===== config.mk =====
export PLATFORM = ihp-sg13g2
export DESIGN_NAME = mem_arbiter_flat
export DESIGN_NICKNAME = d
export VERILOG_FILES = /design/src/rtl/mem_arbiter_pkg.sv /design/src/rtl/mem_arbiter_if.sv /design/src/rtl/mem_byte_shifter.sv /design/src/rtl/mem_arbiter.sv /design/src/flat_wrapper.sv
export SDC_FILE = /design/constraint.sdc
export NUM_CORES = 1
export LEC_CHECK = 0
export BUFFER_PORTS_ARGS = -buffer_cell sg13g2_buf_2
export CAP_MARGIN = 10
export CORE_UTILIZATION = 60
export CTS_CLUSTER_DIAMETER = 50
export DETAILED_ROUTE_END_ITERATION = 7
export PLACE_DENSITY = 0.88
export SLEW_MARGIN = 20
export SYNTH_ARGS = -nofsm -noshare
export SYNTH_HDL_FRONTEND = slang
export SYNTH_SLANG_ARGS = --single-unit

===== constraint.sdc =====
create_clock -name clk_in -period 1.9 [get_ports clk_in]
set_input_delay 0.19 -clock clk_in [delete_from_list [all_inputs] [get_ports clk_in]]
set_output_delay 0.19 -clock clk_in [all_outputs]
set_load 0.1 [all_outputs]

===== src/rtl/mem_arbiter_pkg.sv =====
`default_nettype none
// ============================================================================
// Module      : mem_arbiter_pkg
// Description : Shared types and constants for the memory arbiter: FSM state
//               encoding, access size codes, grant encoding, IO address match
//               and a size-to-byte-count helper.
// Revision    : 1.0 - initial release
// ============================================================================
package mem_arbiter_pkg;

    typedef enum logic [1:0] {
        ST_IDLE  = 2'd0,
        ST_READ  = 2'd1,
        ST_WRITE = 2'd2
    } arb_state_t;

    localparam int BYTE_W = 8;

    // Data-port access size codes
    localparam logic [1:0] SIZE_1B   = 2'b00;
    localparam logic [1:0] SIZE_2B   = 2'b01;
    localparam logic [1:0] SIZE_4B   = 2'b10;

    // addr[17:16] value that selects the memory-mapped IO region
    localparam logic [1:0] IO_ADDR_MATCH = 2'b11;

    // last_grant encoding
    localparam logic GRANT_IF = 1'b0;
    localparam logic GRANT_LS = 1'b1;

    // Number of bytes moved for a data-port access; the reserved code 2'b11
    // behaves as a full word.
    function automatic logic [2:0] size_to_bytes(input logic [1:0] size);
        logic [2:0] n;
        case (size)
            SIZE_1B: n = 3'd1;
            SIZE_2B: n = 3'd2;
            SIZE_4B: n = 3'd4;
            default: n = 3'd4;
        endcase
        return n;
    endfunction

endpackage
`default_nettype wire


===== src/rtl/mem_arbiter_if.sv =====
`default_nettype none
// ============================================================================
// Module      : mem_arbiter_if
// Description : Bus bundle between the arbiter, its two requesters
//               (instruction fetch and load/store) and the byte-wide RAM.
//   Instruction port : if_req, if_addr -> if_done, if_data
//   Data port        : ls_req, ls_wr, ls_addr, ls_size, ls_wdata
//                      -> ls_done, ls_rdata
//   Memory port      : mem_din, io_buffer_full -> mem_dout, mem_a, mem_wr
//   Modports         : slave  = arbiter side
//                      master = requester / memory side
// Revision    : 1.0 - initial release
// ============================================================================
interface mem_arbiter_if;

    logic        if_req;
    logic [31:0] if_addr;
    logic        if_done;
    logic [31:0] if_data;

    logic        ls_req;
    logic        ls_wr;
    logic [31:0] ls_addr;
    logic [1:0]  ls_size;
    logic [31:0] ls_wdata;
    logic        ls_done;
    logic [31:0] ls_rdata;

    logic [7:0]  mem_din;
    logic [7:0]  mem_dout;
    logic [31:0] mem_a;
    logic        mem_wr;
    logic        io_buffer_full;

    modport slave (
        input  if_req, if_addr,
        input  ls_req, ls_wr, ls_addr, ls_size, ls_wdata,
        input  mem_din, io_buffer_full,
        output if_done, if_data, ls_done, ls_rdata,
        output mem_dout, mem_a, mem_wr
    );

    modport master (
        output if_req, if_addr,
        output ls_req, ls_wr, ls_addr, ls_size, ls_wdata,
        output mem_din, io_buffer_full,
        input  if_done, if_data, ls_done, ls_rdata,
        input  mem_dout, mem_a, mem_wr
    );

endinterface
`default_nettype wire


===== src/rtl/mem_byte_shifter.sv =====
`default_nettype none
// ============================================================================
// Module      : mem_byte_shifter
// Description : Purely combinational byte lane steering. Inserts a received
//               RAM byte into the read assembly word at a byte index, and
//               extracts the write byte for a byte index (little-endian).
//   i_rbuf/i_rd_idx/i_din -> o_rbuf  : read assembly
//   i_wdata/i_wr_idx      -> o_wbyte : write disassembly
// Revision    : 1.0 - initial release
// ============================================================================
module mem_byte_shifter
    import mem_arbiter_pkg::*;
(
    input  wire logic [4*BYTE_W-1:0] i_rbuf,
    input  wire logic [1:0]          i_rd_idx,
    input  wire logic [BYTE_W-1:0]   i_din,
    output logic      [4*BYTE_W-1:0] o_rbuf,
    input  wire logic [4*BYTE_W-1:0] i_wdata,
    input  wire logic [1:0]          i_wr_idx,
    output logic      [BYTE_W-1:0]   o_wbyte
);

    always_comb begin
        o_rbuf = i_rbuf;
        o_rbuf[{i_rd_idx, 3'b000} +: BYTE_W] = i_din;
    end

    assign o_wbyte = i_wdata[{i_wr_idx, 3'b000} +: BYTE_W];

endmodule
`default_nettype wire


===== src/rtl/mem_arbiter.sv =====
`default_nettype none
// ============================================================================
// Module      : mem_arbiter
// Description : Arbitrates a byte-wide RAM between the instruction-fetch port
//               and the load/store port. Round-robin on ties, sequential byte
//               transfers, IO write back-pressure, flush and global pause.
//   clk_in  : system clock
//   rst_in  : asynchronous active-low reset
//   rdy_in  : global pause, all state frozen while low
//   clear   : pipeline flush (aborts reads, blocks acceptance in IDLE)
//   bus     : mem_arbiter_if.slave (requester and RAM signals)
// Revision    : 1.0 - initial release
// ============================================================================
module mem_arbiter
    import mem_arbiter_pkg::*;
(
    input  wire logic    clk_in,
    input  wire logic    rst_in,
    input  wire logic    rdy_in,
    input  wire logic    clear,
    mem_arbiter_if.slave bus
);

    arb_state_t  r_state;
    logic [2:0]  r_cnt;        // READ: cycle index; WRITE: byte index
    logic [2:0]  r_nbytes;
    logic        r_last_grant; // also identifies the port of the active access
    logic        r_io_region;
    logic        r_if_done;
    logic        r_ls_done;
    logic [31:0] r_if_data;
    logic [31:0] r_ls_rdata;
    logic [31:0] r_rbuf;
    logic [31:0] r_wdata;
    logic [31:0] r_mem_a;
    logic [7:0]  r_mem_dout;

    logic        w_grant_ls;
    logic        w_accept;
    logic        w_io_stall;
    logic        w_issue;
    logic        w_wr_last;
    logic        w_ls_wr_done;
    logic [1:0]  w_rd_idx;
    logic [1:0]  w_wr_idx;
    logic [31:0] w_rbuf_next;
    logic [7:0]  w_wr_byte;

    assign w_grant_ls = (bus.if_req && bus.ls_req) ? (r_last_grant == GRANT_IF)
                                                   : bus.ls_req;

    // A requester still holds req during its own done cycle, so acceptance
    // waits until the read-done pulse has gone to avoid servicing it twice.
    assign w_accept = (r_state == ST_IDLE) && !clear && !r_if_done && !r_ls_done
                   && (bus.if_req || bus.ls_req);

    assign w_io_stall   = (r_state == ST_WRITE) && bus.io_buffer_full && r_io_region;
    assign w_issue      = (r_state == ST_WRITE) && !w_io_stall && rdy_in;
    assign w_wr_last    = (r_cnt == r_nbytes - 3'd1);
    // Store completion coincides with the final byte actually leaving, so it
    // follows the IO stall; it is not gated by rdy_in so it extends while frozen.
    assign w_ls_wr_done = (r_state == ST_WRITE) && w_wr_last && !w_io_stall;

    // In READ, cycle index j captures byte j-1 from the RAM.
    assign w_rd_idx = r_cnt[1:0] - 2'd1;
    assign w_wr_idx = r_cnt[1:0] + 2'd1;

    mem_byte_shifter u_shifter (
        .i_rbuf   (r_rbuf),
        .i_rd_idx (w_rd_idx),
        .i_din    (bus.mem_din),
        .o_rbuf   (w_rbuf_next),
        .i_wdata  (r_wdata),
        .i_wr_idx (w_wr_idx),
        .o_wbyte  (w_wr_byte)
    );

    always_ff @(posedge clk_in or negedge rst_in) begin
        if (!rst_in) begin
            r_state      <= ST_IDLE;
            r_cnt        <= 3'd0;
            r_nbytes     <= 3'd0;
            r_last_grant <= GRANT_IF;
            r_io_region  <= 1'b0;
            r_if_done    <= 1'b0;
            r_ls_done    <= 1'b0;
            r_if_data    <= 32'd0;
            r_ls_rdata   <= 32'd0;
            r_rbuf       <= 32'd0;
            r_wdata      <= 32'd0;
            r_mem_a      <= 32'd0;
            r_mem_dout   <= 8'd0;
        end else if (rdy_in) begin
            r_if_done <= 1'b0;
            r_ls_done <= 1'b0;
            case (r_state)
                ST_IDLE: begin
                    if (w_accept) begin
                        r_last_grant <= w_grant_ls ? GRANT_LS : GRANT_IF;
                        r_cnt        <= 3'd0;
                        r_rbuf       <= 32'd0;
                        if (w_grant_ls) begin
                            r_mem_a     <= bus.ls_addr;
                            r_nbytes    <= size_to_bytes(bus.ls_size);
                            r_wdata     <= bus.ls_wdata;
                            r_mem_dout  <= bus.ls_wdata[7:0];
                            r_io_region <= (bus.ls_addr[17:16] == IO_ADDR_MATCH);
                            r_state     <= bus.ls_wr ? ST_WRITE : ST_READ;
                        end else begin
                            r_mem_a     <= bus.if_addr;
                            r_nbytes    <= 3'd4;
                            r_io_region <= 1'b0;
                            r_state     <= ST_READ;
                        end
                    end
                end
                ST_READ: begin
                    if (clear) begin
                        r_state <= ST_IDLE;
                    end else begin
                        if (r_cnt != 3'd0) begin
                            r_rbuf <= w_rbuf_next;
                        end
                        if (r_cnt + 3'd1 < r_nbytes) begin
                            r_mem_a <= r_mem_a + 32'd1;
                        end
                        if (r_cnt == r_nbytes) begin
                            r_state <= ST_IDLE;
                            if (r_last_grant == GRANT_LS) begin
                                r_ls_done  <= 1'b1;
                                r_ls_rdata <= w_rbuf_next;
                            end else begin
                                r_if_done  <= 1'b1;
                                r_if_data  <= w_rbuf_next;
                            end
                        end else begin
                            r_cnt <= r_cnt + 3'd1;
                        end
                    end
                end
                ST_WRITE: begin
                    if (!w_io_stall) begin
                        if (w_wr_last) begin
                            r_state    <= ST_IDLE;
                            r_mem_dout <= 8'd0;
                        end else begin
                            r_cnt      <= r_cnt + 3'd1;
                            r_mem_a    <= r_mem_a + 32'd1;
                            r_mem_dout <= w_wr_byte;
                        end
                    end
                end
                default: r_state <= ST_IDLE;
            endcase
        end
    end

    assign bus.if_done  = r_if_done;
    assign bus.ls_done  = r_ls_done | w_ls_wr_done;
    assign bus.if_data  = r_if_data;
    assign bus.ls_rdata = r_ls_rdata;
    assign bus.mem_a    = r_mem_a;
    assign bus.mem_wr   = w_issue;
    assign bus.mem_dout = w_issue ? r_mem_dout : 8'h00;

endmodule
`default_nettype wire


===== src/flat_wrapper.sv =====
// flat-port wrapper written by rule: the top's interface ports become plain ports
module mem_arbiter_flat import mem_arbiter_pkg::*;
  (clk_in, rst_in, rdy_in, clear, bus_if_req, bus_if_addr, bus_ls_req, bus_ls_wr, bus_ls_addr, bus_ls_size, bus_ls_wdata, bus_mem_din, bus_io_buffer_full, bus_if_done, bus_if_data, bus_ls_done, bus_ls_rdata, bus_mem_dout, bus_mem_a, bus_mem_wr);
  mem_arbiter_if bus_i ();
  input  wire logic clk_in;
  input  wire logic rst_in;
  input  wire logic rdy_in;
  input  wire logic clear;
  input wire logic [$bits(bus_i.if_req)-1:0] bus_if_req;
  input wire logic [$bits(bus_i.if_addr)-1:0] bus_if_addr;
  input wire logic [$bits(bus_i.ls_req)-1:0] bus_ls_req;
  input wire logic [$bits(bus_i.ls_wr)-1:0] bus_ls_wr;
  input wire logic [$bits(bus_i.ls_addr)-1:0] bus_ls_addr;
  input wire logic [$bits(bus_i.ls_size)-1:0] bus_ls_size;
  input wire logic [$bits(bus_i.ls_wdata)-1:0] bus_ls_wdata;
  input wire logic [$bits(bus_i.mem_din)-1:0] bus_mem_din;
  input wire logic [$bits(bus_i.io_buffer_full)-1:0] bus_io_buffer_full;
  output wire logic [$bits(bus_i.if_done)-1:0] bus_if_done;
  output wire logic [$bits(bus_i.if_data)-1:0] bus_if_data;
  output wire logic [$bits(bus_i.ls_done)-1:0] bus_ls_done;
  output wire logic [$bits(bus_i.ls_rdata)-1:0] bus_ls_rdata;
  output wire logic [$bits(bus_i.mem_dout)-1:0] bus_mem_dout;
  output wire logic [$bits(bus_i.mem_a)-1:0] bus_mem_a;
  output wire logic [$bits(bus_i.mem_wr)-1:0] bus_mem_wr;
  assign bus_i.if_req = bus_if_req;
  assign bus_i.if_addr = bus_if_addr;
  assign bus_i.ls_req = bus_ls_req;
  assign bus_i.ls_wr = bus_ls_wr;
  assign bus_i.ls_addr = bus_ls_addr;
  assign bus_i.ls_size = bus_ls_size;
  assign bus_i.ls_wdata = bus_ls_wdata;
  assign bus_i.mem_din = bus_mem_din;
  assign bus_i.io_buffer_full = bus_io_buffer_full;
  assign bus_if_done = bus_i.if_done;
  assign bus_if_data = bus_i.if_data;
  assign bus_ls_done = bus_i.ls_done;
  assign bus_ls_rdata = bus_i.ls_rdata;
  assign bus_mem_dout = bus_i.mem_dout;
  assign bus_mem_a = bus_i.mem_a;
  assign bus_mem_wr = bus_i.mem_wr;
  mem_arbiter u_core (.clk_in(clk_in), .rst_in(rst_in), .rdy_in(rdy_in), .clear(clear), .bus(bus_i));
endmodule

===== ihp-sg13g2_excerpts/config.mk =====
# From ihp-sg13g2/config.mk (excerpt)
# The design's config.mk overrides what is set with ?=.
export DONT_USE_CELLS += \
sg13g2_lgcp_1 \
sg13g2_sighold \
sg13g2_slgcp_1 \
sg13g2_dfrbp_2
export CORE_MARGIN ?= 17.5
export PLACE_DENSITY ?= 0.65
export MIN_ROUTING_LAYER    ?= Metal2
export MAX_ROUTING_LAYER    ?= Metal5

===== ihp-sg13g2_excerpts/tech.lef =====
# From ihp-sg13g2/lef/sg13g2_tech.lef (excerpt)
LAYER Metal2
  TYPE ROUTING ;
  DIRECTION VERTICAL ;
  PITCH 0.48 ;
  WIDTH 0.20 ;
END Metal2
LAYER Metal3
  TYPE ROUTING ;
  DIRECTION HORIZONTAL ;
  PITCH 0.42 ;
  WIDTH 0.20 ;
END Metal3
LAYER Metal4
  TYPE ROUTING ;
  DIRECTION VERTICAL ;
  PITCH 0.48 ;
  WIDTH 0.20 ;
END Metal4
LAYER Metal5
  TYPE ROUTING ;
  DIRECTION HORIZONTAL ;
  PITCH 0.42 ;
  WIDTH 0.20 ;
END Metal5
# From ihp-sg13g2/lef/sg13g2_stdcell.lef (excerpt)
SITE CoreSite
  CLASS CORE ;
  SIZE 0.48 BY 3.78 ;
END CoreSite

===== ihp-sg13g2_excerpts/setRC.tcl =====
# From ihp-sg13g2/setRC.tcl (excerpt)
# kohm/um and pF/um, for estimates until the routed wires are extracted.
set_layer_rc -layer Metal2 -resistance 2.53519E-03 -capacitance 1.69121E-04
set_layer_rc -layer Metal3 -resistance 1.54329E-03 -capacitance 1.82832E-04
set_layer_rc -layer Metal4 -resistance 6.31424E-04 -capacitance 1.66454E-04
set_layer_rc -layer Metal5 -resistance 6.84051E-04 -capacitance 8.57431E-05
set_wire_rc -signal -resistance 2.07259E-03 -capacitance 1.73072E-04
set_wire_rc -clock -resistance 2.48603E-03 -capacitance 1.44812E-04

===== ihp-sg13g2_excerpts/cells.lib =====
/* Excerpt of the cell library that the flow read, with its values unchanged. Cells: for some kinds
   of gate, the type with the most total area after synthesis (run 1). Some cells of the worst setup
   path after synthesis (run 1) are included. Delay tables are given for some arcs of that path, cut
   to the rows and columns near its slews and loads. Other cells, attributes and tables are omitted.
   */
/* ihp-sg13g2/lib/sg13g2_stdcell_typ_1p20V_25C.lib */
library (sg13g2_stdcell_typ_1p20V_25C) {
  delay_model : table_lookup;
  capacitive_load_unit (1,pf);
  leakage_power_unit : "1pW";
  time_unit : "1ns";
  voltage_unit : "1V";
  nom_temperature : 25;
  nom_voltage : 1.2;
  operating_conditions (sg13g2_stdcell_typ_1p20V_25C) {
    process : 1;
    temperature : 25;
    voltage : 1.2;
  }
  lu_table_template (TIMING_DELAY_7x7ds1) {
    variable_1 : input_net_transition;
    variable_2 : total_output_net_capacitance;
  }
  cell (sg13g2_a22oi_1) {
    area : 10.8486;
    cell_leakage_power : 138.865;
    pin (Y) {
      direction : "output";
      function : "!((A1*A2)+(B1*B2))";
      max_capacitance : 0.3;
    }
    pin (A1) {
      direction : "input";
      capacitance : 0.00310361;
    }
    pin (A2) {
      direction : "input";
      capacitance : 0.00309569;
    }
    pin (B1) {
      direction : "input";
      capacitance : 0.00303787;
    }
    pin (B2) {
      direction : "input";
      capacitance : 0.00301539;
    }
  }
  cell (sg13g2_and2_1) {
    area : 9.072;
    pin (X) {
      direction : "output";
      function : "(A*B)";
      max_capacitance : 0.3;
      timing () {
        related_pin : "B";
        timing_sense : positive_unate;
        timing_type : combinational;
        cell_rise (TIMING_DELAY_7x7ds1) {
          index_1 ("0.0186, 0.0966, 0.174, 0.3294, 0.6408, 1.263");
          index_2 ("0.001, 0.0234, 0.039, 0.0648, 0.108");
          values ( \
            "0.0708644, 0.139707, 0.183297, 0.254913, 0.374553", \
            "0.101782, 0.171414, 0.21506, 0.286705, 0.406499", \
            "0.12286, 0.19369, 0.237393, 0.309169, 0.428788", \
            "0.153264, 0.226618, 0.270243, 0.341977, 0.461873", \
            "0.194895, 0.275986, 0.319144, 0.390797, 0.510158", \
            "0.249501, 0.343695, 0.388548, 0.460117, 0.57928" \
          );
        }
      }
    }
    pin (A) {
      direction : "input";
      capacitance : 0.00254256;
    }
    pin (B) {
      direction : "input";
      capacitance : 0.00253612;
    }
  }
  cell (sg13g2_buf_1) {
    area : 7.2576;
    pin (X) {
      direction : "output";
      function : "A";
      max_capacitance : 0.3;
      timing () {
        related_pin : "A";
        timing_sense : positive_unate;
        timing_type : combinational;
        cell_rise (TIMING_DELAY_7x7ds1) {
          index_1 ("0.0186, 0.0966, 0.174");
          index_2 ("0.108, 0.18, 0.3");
          values ( \
            "0.350969, 0.551218, 0.884669", \
            "0.385024, 0.585176, 0.91895", \
            "0.406452, 0.606907, 0.940268" \
          );
        }
        cell_fall (TIMING_DELAY_7x7ds1) {
          index_1 ("0.0186, 0.0966");
          index_2 ("0.0234, 0.039");
          values ( \
            "0.107891, 0.142774", \
            "0.142136, 0.177085" \
          );
        }
      }
    }
    pin (A) {
      direction : "input";
      capacitance : 0.00226339;
    }
  }
  cell (sg13g2_buf_4) {
    area : 14.5152;
    pin (X) {
      direction : "output";
      function : "A";
      max_capacitance : 1.2;
      timing () {
        related_pin : "A";
        timing_sense : positive_unate;
        timing_type : combinational;
        cell_rise (TIMING_DELAY_7x7ds1) {
          index_1 ("0.0186, 0.0966");
          index_2 ("0.001, 0.0936");
          values ( \
            "0.0708627, 0.146472", \
            "0.112562, 0.189354" \
          );
        }
      }
    }
    pin (A) {
      direction : "input";
      capacitance : 0.00370215;
    }
  }
  cell (sg13g2_dfrbpq_1) {
    area : 48.9888;
    cell_leakage_power : 510.516;
    pin (Q) {
      direction : "output";
      function : "IQ";
      max_capacitance : 0.3;
      timing () {
        related_pin : "CLK";
        timing_sense : non_unate;
        timing_type : rising_edge;
        cell_rise (TIMING_DELAY_7x7ds1) {
          index_1 ("0.0186, 0.0966, 0.174");
          index_2 ("0.001, 0.0234");
          values ( \
            "0.156312, 0.221556", \
            "0.193883, 0.259702", \
            "0.219552, 0.28525" \
          );
        }
      }
    }
    pin (CLK) {
      direction : "input";
      capacitance : 0.00276968;
    }
    pin (D) {
      direction : "input";
      capacitance : 0.00141962;
    }
    pin (RESET_B) {
      direction : "input";
      capacitance : 0.00508666;
    }
    ff (IQ,IQN) {
      clear : "RESET_B'";
      clocked_on : "CLK";
      next_state : "D";
    }
  }
  cell (sg13g2_mux2_1) {
    area : 18.144;
    cell_leakage_power : 246.339;
    pin (X) {
      direction : "output";
      function : "(!S*A0)+(S*A1)";
      max_capacitance : 0.3;
    }
    pin (A0) {
      direction : "input";
      capacitance : 0.00278055;
    }
    pin (A1) {
      direction : "input";
      capacitance : 0.00288461;
    }
    pin (S) {
      direction : "input";
      capacitance : 0.00505031;
    }
  }
  cell (sg13g2_nand2b_1) {
    area : 9.072;
    pin (Y) {
      direction : "output";
      function : "!(!A_N*B)";
      max_capacitance : 0.3;
      timing () {
        related_pin : "B";
        timing_sense : negative_unate;
        timing_type : combinational;
        cell_fall (TIMING_DELAY_7x7ds1) {
          index_1 ("0.0186, 0.0966, 0.174");
          index_2 ("0.001, 0.0234, 0.039");
          values ( \
            "0.0378554, 0.132506, 0.196462", \
            "0.0611691, 0.167966, 0.232847", \
            "0.0754259, 0.198831, 0.266945" \
          );
        }
      }
    }
    pin (A_N) {
      direction : "input";
      capacitance : 0.00224218;
    }
    pin (B) {
      direction : "input";
      capacitance : 0.00302537;
    }
  }
  cell (sg13g2_nor2b_1) {
    area : 9.072;
    pin (Y) {
      direction : "output";
      function : "!(A+!B_N)";
      max_capacitance : 0.3;
      timing () {
        related_pin : "A";
        timing_sense : negative_unate;
        timing_type : combinational;
        cell_rise (TIMING_DELAY_7x7ds1) {
          index_1 ("0.0966, 0.174");
          index_2 ("0.001, 0.0234");
          values ( \
            "0.0582541, 0.20336", \
            "0.0706163, 0.236802" \
          );
        }
      }
    }
    pin (A) {
      direction : "input";
      capacitance : 0.00292348;
    }
    pin (B_N) {
      direction : "input";
      capacitance : 0.00226593;
    }
  }
}

======== The excerpt's cells in the synthesized netlist (run 1) ========
instances and area
  library cell      number  area (um^2)
  dfrbpq_1          180     8818.0
  mux2_1            148     2685.3
  a22oi_1           69      748.6
  buf_1             41      297.6
  and2_1            22      199.6
  buf_4             13      188.7
  nand2b_1          17      154.2
  nor2b_1           4       36.3
  other types (25)  398     3779.4
  all cells         892     16907.6

======== Worst setup path after synthesis (run 1), arc by arc ========
OpenSTA, ideal clock, no wires.
launch
  path type ............................... reg-to-output
  clock arrival at the launching flip-flop .. 0.0000 ns
arcs
  library cell  timing arc  edge in and out  input transition (ns)  fanout  load capacitance (pF)  cell delay (ns)
  dfrbpq_1      CLK to Q    rise to rise     0.0000                 2       0.0061                 0.1623
  buf_4         A to X      rise to rise     0.0368                 10      0.0329                 0.1068
  nand2b_1      B to Y      rise to fall     0.0500                 3       0.0076                 0.0767
  buf_1         A to X      fall to fall     0.0605                 10      0.0300                 0.1412
  nor2b_1       A to Y      fall to rise     0.0999                 2       0.0057                 0.0896
  and2_1        B to X      rise to rise     0.0797                 1       0.0023                 0.0991
  buf_1         A to X      rise to rise     0.0251                 9       0.1207                 0.3892
  and2_1        B to X      rise to rise     0.4964                 1       0.1000                 0.4656
end of the path
  arrival time ............................ 1.5304 ns
  required time ........................... 1.7100 ns
  setup slack ............................. 0.1796 ns

==> impl_table.tex, run 1 <==
\begin{tabular}{lr}
\hline
Metric & Value \\
\hline
\multicolumn{2}{l}{\textbf{Synthesis}} \\
\quad YS warnings & 1 \\
\quad Count of mapped cells out of synthesis & between 800 and 900 \\
\quad Distinct cell type count after synthesis & 33 \\
\quad Synth Net Count & 1,006 \\
\quad Netlist area before placement & 0.01691 sq mm \\
\quad Sequential area share after synthesis & 0.5215 \\
\quad Mean instance size in the synthesized netlist & between 15 and 20 sq um \\
\quad Number of synthesized register bits & 180 \\
\multicolumn{2}{l}{\textbf{Drt}} \\
\quad Vias after detailed routing & around 8,100 \\
\quad Remaining routing DRC violations & 0 \\
\quad TritonRoute pass-1 iters & 4 \\
\quad Total detailed-routing wirelength & approximately 39 mm \\
\quad Uppermost layer routed & Metal5 \\
\quad Metal3 routed WL & 16.65 mm \\
\quad Number of DRC violations after detailed-routing iteration 0 & roughly 600 \\
\quad Routed Metal2 length & $\sim$21 mm \\
\quad DR WL Metal4 & between 1.5 and 2 mm \\
\quad Vias per cell & between 6 and 7 \\
\quad Average wire per cell in the routed design & $\sim$32 um \\
\quad Detail Route Antenna Nets & 0 \\
\multicolumn{2}{l}{\textbf{Global route}} \\
\quad Number of global-route vias before repair & 8,082 \\
\quad Global-route wire length before repair & 58.77 mm \\
\quad Pin count of the biggest net entering global routing & 17 \\
\quad Global Route Usage Sum & 0.1236 \\
\quad Total grt overflow & 0 \\
\quad Antenna violations before repair & 0 \\
\multicolumn{2}{l}{\textbf{Status}} \\
\quad Result of the run & complete, but fails checks \\
\quad Failing checks & max-fanout violations \\
\multicolumn{2}{l}{\textbf{Finish}} \\
\quad Share of final-layout standard cells stronger than drive strength 1 & 0.2385 \\
\quad Top library cells by usage in the layout, fill and taps aside & 220 x buf\_2, 180 x dfrbpq\_1, 148 x mux2\_1 \\
\quad Layout Cells excl Fill & approximately 1,200 \\
\quad Leading cell type in the layout, fill and taps excluded & buf\_2 \\
\quad Area of the multi-input gates & around 0.007 sq mm \\
\quad Area of all placed cells without fillers & roughly 0.021 sq mm \\
\quad Core Util, Final & 0.7601 \\
\quad Synth-to-layout area growth & 25.24\% \\
\quad Final-stage net count & 1,341 \\
\quad Filler cells & around 1,100 \\
\quad Number of inserted diodes & 0 \\
\quad Register Area & just under 0.009 sq mm \\
\multicolumn{2}{l}{\textbf{Clock network}} \\
\quad Latest clock arrival within the worst-skew pair & around 370 ps \\
\quad Clock-pin slew on the worst setup and hold paths & $\sim$30 ps \\
\quad CTS max path bufs & 3 \\
\quad Master cell of the clock root buffer & buf\_8 \\
\quad TritonCTS buffer count & around 50 \\
\quad Clock tree sinks & 180 \\
\quad Number of H-tree levels & 5 \\
\quad TritonCTS clock tree & built \\
\multicolumn{2}{l}{\textbf{Pwr}} \\
\quad Net switching share of the total power & 0.3183 \\
\quad Internal power consumption & approximately 10 mW \\
\quad Clock power share & 0.244 \\
\quad Psw & 4.861 mW \\
\quad Standby leakage power & between 600 and 700 nW \\
\quad Peak ir drop on the vdd network & $\sim$14 mV \\
\quad P per Cell Area & around 720 mW/mm\^{}2 \\
\quad Combinational group share of total power & 0.322 \\
\quad Overall power after layout & roughly 15 mW \\
\quad Reg power frac & 0.434 \\
\multicolumn{2}{l}{\textbf{Worst setup path}} \\
\quad Critical Path Source Type & flop \\
\quad Category of the critical setup timing path & flop to output port \\
\quad Reg2reg path depth & 8 \\
\quad Arrival @ worst endpoint & $\sim$1600 ps \\
\quad Largest stage delay on the critical path & 250 ps \\
\quad Crit-path slowest cell & dfrbpq\_1 \\
\quad Critical path endpoint category & output port \\
\quad Ordered cell list for the critical path & xor2\_1, nor2\_1, a221oi\_1, nand2b\_1, nand2\_2, buf\_16 \\
\quad Critical path data required time & about 1700 ps \\
\quad Crit-path max FO & 7 \\
\multicolumn{2}{l}{\textbf{Worst hold path}} \\
\quad Cells on Worst Hold Path & 2 \\
\quad Worst min path class & primary input to flop \\
\multicolumn{2}{l}{\textbf{Die}} \\
\quad Die Span X & between 200 and 250 um \\
\quad Cell row count & between 40 and 50 \\
\quad Tap cell instance count & 0 \\
\quad Core region area & around 0.028 sq mm \\
\quad Initial cell density of the core & 0.6069 \\
\quad Die Y-Extent & roughly 200 um \\
\quad Area of the die & 0.04116 sq mm \\
\quad Number of top-level pins & around 220 \\
\multicolumn{2}{l}{\textbf{Timing}} \\
\quad Final number of hold-violating endpoints & 0 \\
\quad Slew at the pin with the worst max-slew slack & 489.3 ps \\
\quad Sum of negative setup slack & 0 ps \\
\quad Finish-stage setup viols & 0 \\
\quad Slew HR & 0.8049 \\
\quad Minimum setup slack in the final design & approximately 150 ps \\
\quad Final Critical Period & about 1800 ps \\
\quad Final worst-path cycle share & 0.9211 \\
\quad Final-layout worst hold slack & between 20 and 25 ps \\
\quad Max-slew violation count & 0 \\
\quad Final clock skew & approximately 7.5 ps \\
\quad Pins over their fanout limit & 1 \\
\quad Peak clock frequency supported by timing & 0.5714 GHz \\
\multicolumn{2}{l}{\textbf{Placement}} \\
\quad Quantity of I/O buffers inserted on ports & 220 \\
\quad Final GP Congestion & 0.5763 \\
\quad Cell Area, Placed & 0.01903 sq mm \\
\quad DPL Wire Length & approximately 28 mm \\
\quad Placed instance count & 1,143 \\
\quad Worst slack at placement & around 170 ps \\
\multicolumn{2}{l}{\textbf{Flow run}} \\
\quad Number of max-cap violations & 0 \\
\hline
\end{tabular}
[worst paths after layout]
check	slack (ps)	to	from
worst max-delay path	150	bus_ls_done	u_core.r_cnt[2]
worst min-delay path	20	u_core.r_ls_done	rdy_in
worst max register to register	240	u_core.bus.if_data[21]	u_core.r_cnt[2]
worst min register to register	300	u_core.r_rbuf[14]	u_core.r_rbuf[14]
max in group asynchronous	1140	u_core.r_wdata[7]	rst_in
min in group asynchronous	60	u_core.r_wdata[0]	rst_in
[area by class of cell]
class	instances	share of cell area
Sequential cell	180	0.4164
Multi-Input combinational cell	561	0.3269
Timing Repair Buffer	367	0.1651
Clock buffer	49	0.07102
Inverter	68	0.01748
Clock inverter	12	0.003084
[flip-flops by register name, summed over array words and instances (netlist names)]
signal and flops:
u_core.bus.mem_a 32, u_core.r_wdata 32, u_core.r_io_region 1, u_core.bus.ls_rdata 32
u_core.r_state 2, u_core.bus.if_data 32, u_core.r_rbuf 32, u_core.bus.if_done 1
u_core.r_last_grant 1, u_core.r_nbytes 3, u_core.r_mem_dout 8, u_core.r_cnt 3
u_core.r_ls_done 1
[kinds of logic after synthesis]
logic type,Yosys count,synth area share
and+or+nand+nor,228,0.1254
DFF,180,0.5215
AOI/OAI and AO/OA,174,0.1039
muxes,156,0.1769
buffers and inverters,151,0.06965
xor gates and xnor gates,3,0.002576
[repair_timing]
action	CTS	global route
pin swaps	0	3
setup buffers	0	3
cloned	0	0
endpoints found under the hold margin	24	6
hold buffers	24	6
endpoints found under the setup margin	3	23
gates resized for setup	3	7
[cells in the mapped netlist]
| cell type | count | share of area |
|---|---|---|
| a21o_1 | 5 | 0.0038 |
| a21oi_1 | 27 | 0.014 |
| a221oi_1 | 7 | 0.0060 |
| a22oi_1 | 69 | 0.044 |
| and2_1 | 22 | 0.012 |
| and3_1 | 3 | 0.0023 |
| and4_1 | 6 | 0.0052 |
| buf_1 | 41 | 0.018 |
| buf_2 | 25 | 0.013 |
| buf_4 | 13 | 0.011 |
| buf_8 | 4 | 0.0056 |
| dfrbpq_1 | 180 | 0.52 |
| inv_1 | 68 | 0.022 |
| mux2_1 | 148 | 0.16 |
| mux4_1 | 8 | 0.018 |
| nand2_1 | 58 | 0.025 |
| nand2b_1 | 17 | 0.0091 |
| nand2b_2 | 1 | 0.00086 |
| nand3_1 | 29 | 0.016 |
| nand3b_1 | 3 | 0.0023 |
| nand4_1 | 5 | 0.0032 |
| nor2_1 | 28 | 0.012 |
| nor2_2 | 4 | 0.0026 |
| nor2b_1 | 4 | 0.0021 |
| nor3_1 | 13 | 0.0070 |
| nor3_2 | 1 | 0.00097 |
| nor4_1 | 5 | 0.0032 |
| nor4_2 | 5 | 0.0064 |
| o21ai_1 | 66 | 0.035 |
| or2_1 | 11 | 0.0059 |
| or3_1 | 10 | 0.0075 |
| or4_1 | 3 | 0.0026 |
| xor2_1 | 3 | 0.0026 |
[power by group through the flow]
stage / Combinational [mW] / Clock (mW) / Sequential, mW
floorplan: 2.69 / 0 / 7.61
global placement: 4.65 / 0 / 6.63
detailed placement: 4.72 / 0 / 6.65
CTS: 4.80 / 3.75 / 6.61
global route: 5.21 / 3.92 / 6.69
finish: 4.92 / 3.73 / 6.63
[critical path, delay by kind of cell, from the launching register on]
family / cells / cell delay, ps
AOI/OAI and AO/OA: 1 / 240
and+or+nand+nor: 3 / 340
xor gates and xnor gates: 1 / 250
DFF: 1 / 250
buffers and inverters: 1 / 120
[layer usage]
metal / global-route usage / up-vias
Metal5: 0 / -
Metal3: 0.1852 / 298
Metal1: - / 3962
Metal4: 0.002922 / 6
Metal2: 0.3220 / 3872
(Power assumes the default switching activity.)
==> inputs of run 2 (changes only) <==
--- a/config.mk
+++ b/config.mk
@@ -7,10 +7,10 @@
 export LEC_CHECK = 0
 export BUFFER_PORTS_ARGS = -buffer_cell sg13g2_buf_2
 export CAP_MARGIN = 10
-export CORE_UTILIZATION = 60
+export CORE_UTILIZATION = 55
 export CTS_CLUSTER_DIAMETER = 50
 export DETAILED_ROUTE_END_ITERATION = 7
-export PLACE_DENSITY = 0.88
+export PLACE_DENSITY = 0.82
 export SLEW_MARGIN = 20
 export SYNTH_ARGS = -nofsm -noshare
 export SYNTH_HDL_FRONTEND = slang
==> constraint.sdc (replaced) <==
create_clock -name clk_in -period 1.95 [get_ports clk_in]
set_input_delay 0.195 -clock clk_in [delete_from_list [all_inputs] [get_ports clk_in]]
set_output_delay 0.195 -clock clk_in [all_outputs]
set_load 0.1 [all_outputs]
==> impl_table.tex, run 2 (synthesized netlist as in run 1, its figures left out) <==
\begin{tabular}{lr}
\hline
Metric & Value \\
\hline
\multicolumn{2}{l}{\textbf{Drt}} \\
\quad Uppermost layer routed & Metal4 \\
\quad Routed Metal2 length & about 20 mm \\
\quad Total detailed-routing wirelength & about 38 mm \\
\quad DR WL Metal4 & between 1 and 1.5 mm \\
\quad Vias after detailed routing & between 7,000 and 8,000 \\
\quad TritonRoute pass-1 iters & 4 \\
\quad Remaining routing DRC violations & 0 \\
\quad Detail Route Antenna Nets & 0 \\
\quad Number of DRC violations after detailed-routing iteration 0 & 340 \\
\quad Metal3 routed WL & about 17 mm \\
\quad Average wire per cell in the routed design & around 30 um \\
\quad Vias per cell & approximately 6.3 \\
\multicolumn{2}{l}{\textbf{Finish}} \\
\quad Leading cell type in the layout, fill and taps excluded & buf\_2 \\
\quad Synth-to-layout area growth & 25.18\% \\
\quad Number of inserted diodes & 0 \\
\quad Final-stage net count & between 1,000 and 1,500 \\
\quad Share of final-layout standard cells stronger than drive strength 1 & 0.2389 \\
\quad Top library cells by usage in the layout, fill and taps aside & 224 x buf\_2, 180 x dfrbpq\_1, 148 x mux2\_1 \\
\quad Layout Cells excl Fill & around 1,200 \\
\multicolumn{2}{l}{\textbf{Placement}} \\
\quad Final GP Congestion & roughly 0.58 \\
\quad Quantity of I/O buffers inserted on ports & 220 \\
\quad Worst slack at placement & between 200 and 250 ps \\
\quad DPL Wire Length & between 20 and 30 mm \\
\quad Placed instance count & between 1,000 and 1,500 \\
\multicolumn{2}{l}{\textbf{Clock network}} \\
\quad TritonCTS clock tree & built \\
\quad Latest clock arrival within the worst-skew pair & 380 ps \\
\quad CTS max path bufs & 3 \\
\quad Number of H-tree levels & 5 \\
\quad Master cell of the clock root buffer & buf\_8 \\
\quad Clock-pin slew on the worst setup and hold paths & 30 ps \\
\quad Clock tree sinks & 180 \\
\quad TritonCTS buffer count & slightly below 50 \\
\multicolumn{2}{l}{\textbf{Die}} \\
\quad Cell row count & between 40 and 50 \\
\quad Tap cell instance count & 0 \\
\quad Core region area & approximately 0.03 sq mm \\
\quad Die Span X & around 210 um \\
\quad Die Y-Extent & between 200 and 250 um \\
\quad Initial cell density of the core & 0.5566 \\
\quad Area of the die & approximately 0.044 sq mm \\
\quad Number of top-level pins & about 220 \\
\multicolumn{2}{l}{\textbf{Timing}} \\
\quad Peak clock frequency supported by timing & about 0.55 GHz \\
\quad Final clock skew & 28.99 ps \\
\quad Max-slew violation count & 0 \\
\quad Final Critical Period & around 1800 ps \\
\quad Finish-stage setup viols & 0 \\
\quad Sum of negative setup slack & 0 ps \\
\quad Slew HR & 0.8219 \\
\quad Final number of hold-violating endpoints & 0 \\
\quad Final worst-path cycle share & 0.9263 \\
\quad Minimum setup slack in the final design & roughly 140 ps \\
\quad Pins over their fanout limit & 1 \\
\quad RSZ-0062 raised after global routing & no \\
\quad Slew at the pin with the worst max-slew slack & 446.7 ps \\
\multicolumn{2}{l}{\textbf{Worst setup path}} \\
\quad Arrival @ worst endpoint & roughly 1600 ps \\
\quad Critical path data required time & between 1500 and 2000 ps \\
\quad Critical path endpoint category & output port \\
\quad Critical Path Source Type & flop \\
\quad Category of the critical setup timing path & flop to output port \\
\quad Crit-path max FO & 8 \\
\multicolumn{2}{l}{\textbf{Status}} \\
\quad Result of the run & complete, but fails checks \\
\quad Failing checks & max-fanout violations \\
\multicolumn{2}{l}{\textbf{Global route}} \\
\quad Global-route wire length before repair & 56.36 mm \\
\quad Global Route Usage Sum & 0.1096 \\
\quad Pin count of the biggest net entering global routing & 17 \\
\quad Total grt overflow & 0 \\
\quad Number of global-route vias before repair & 7,947 \\
\quad Antenna violations before repair & 0 \\
\multicolumn{2}{l}{\textbf{Pwr}} \\
\quad Peak ir drop on the vdd network & approximately 8.2 mV \\
\quad P per Cell Area & between 600 and 700 mW/mm\^{}2 \\
\quad Standby leakage power & between 700 and 800 nW \\
\multicolumn{2}{l}{\textbf{Worst hold path}} \\
\quad Worst min path class & primary input to flop \\
\multicolumn{2}{l}{\textbf{Flow run}} \\
\quad Number of max-cap violations & 0 \\
\hline
\end{tabular}
==> run 2: changes by cell type in the layout (fill, tap and decap cells not counted), sizes merged <==
cell / before / now
buf: 386 / 377
dlygate4sd3: 30 / 37
==> run 2: per-layer routing <==
metal   vias to the layer above  global-route usage
Metal1                     3959                   -
Metal2                     3646              0.2707
Metal3                      187              0.1769
Metal4                        0           0.0009006
Metal5                        -                   0
==> run 2: report_power, final <==
group | total (mW) | switching, mW | internal (mW)
clock | 3.62 | 1.17 | 2.45
sequential | 6.44 | 0.421 | 6.02
combinational | 4.69 | 3.09 | 1.61
==> run 2: critical path: stages (launching register included) <==
cell	delay, ps
dfrbpq_1	240
buf_1	190
buf_1	180
nor2_1	80
a221oi_1	190
nand2b_1	130
nand2_2	110
buf_16	120
==> run 2: worst paths after layout <==
| check | startpoint | end | slack [ps] | cells past startpoint |
|---|---|---|---|---|
| max in group asynchronous | rst_in | u_core.bus.ls_rdata[11] | 1220 | 4 |
| setup reg to reg | u_core.r_cnt[2] | u_core.bus.mem_a[13] | 190 | 8 |
| min in group asynchronous | rst_in | u_core.bus.mem_a[12] | 100 | 1 |
| hold / removal | bus_mem_din[7] | u_core.r_rbuf[7] | 90 | 3 |
| setup / recovery | u_core.r_cnt[1] | bus_ls_done | 140 | 7 |
| hold reg to reg | u_core.r_io_region | u_core.r_io_region | 280 | 2 |
==> run 2: metrics by stage <==
stage                     hold WS, ps  utilization  area, sq um  power (mW)
after floorplan                 262.2            -        16910       10.03
after global placement          272.0       0.6236        18940       10.94
after detailed placement        276.0       0.6236        18940       11.05
after CTS                       7.880       0.6764        20550       14.67
after global routing            34.06       0.6968        21170       15.31
final                           90.65       0.6968        21170       14.76
==> run 2: area by class of cell <==
cell class	instances	area (sq um)
clock buffers	49	1504
inverters	68	370.1
clock inverters	12	65.32
multi-input cells	561	6924
flip-flops and latches	180	8818
fillers	1302	9212
repair buffers	365	3487
==> run 2: repair_timing <==
item / CTS / global route
setup buffers: 0 / 1
setup endpoints to repair: 1 / 8
gates resized for setup: 1 / 8
hold endpoints to repair: 2 / 39
hold buffers: 2 / 35
pin swaps: 0 / 1
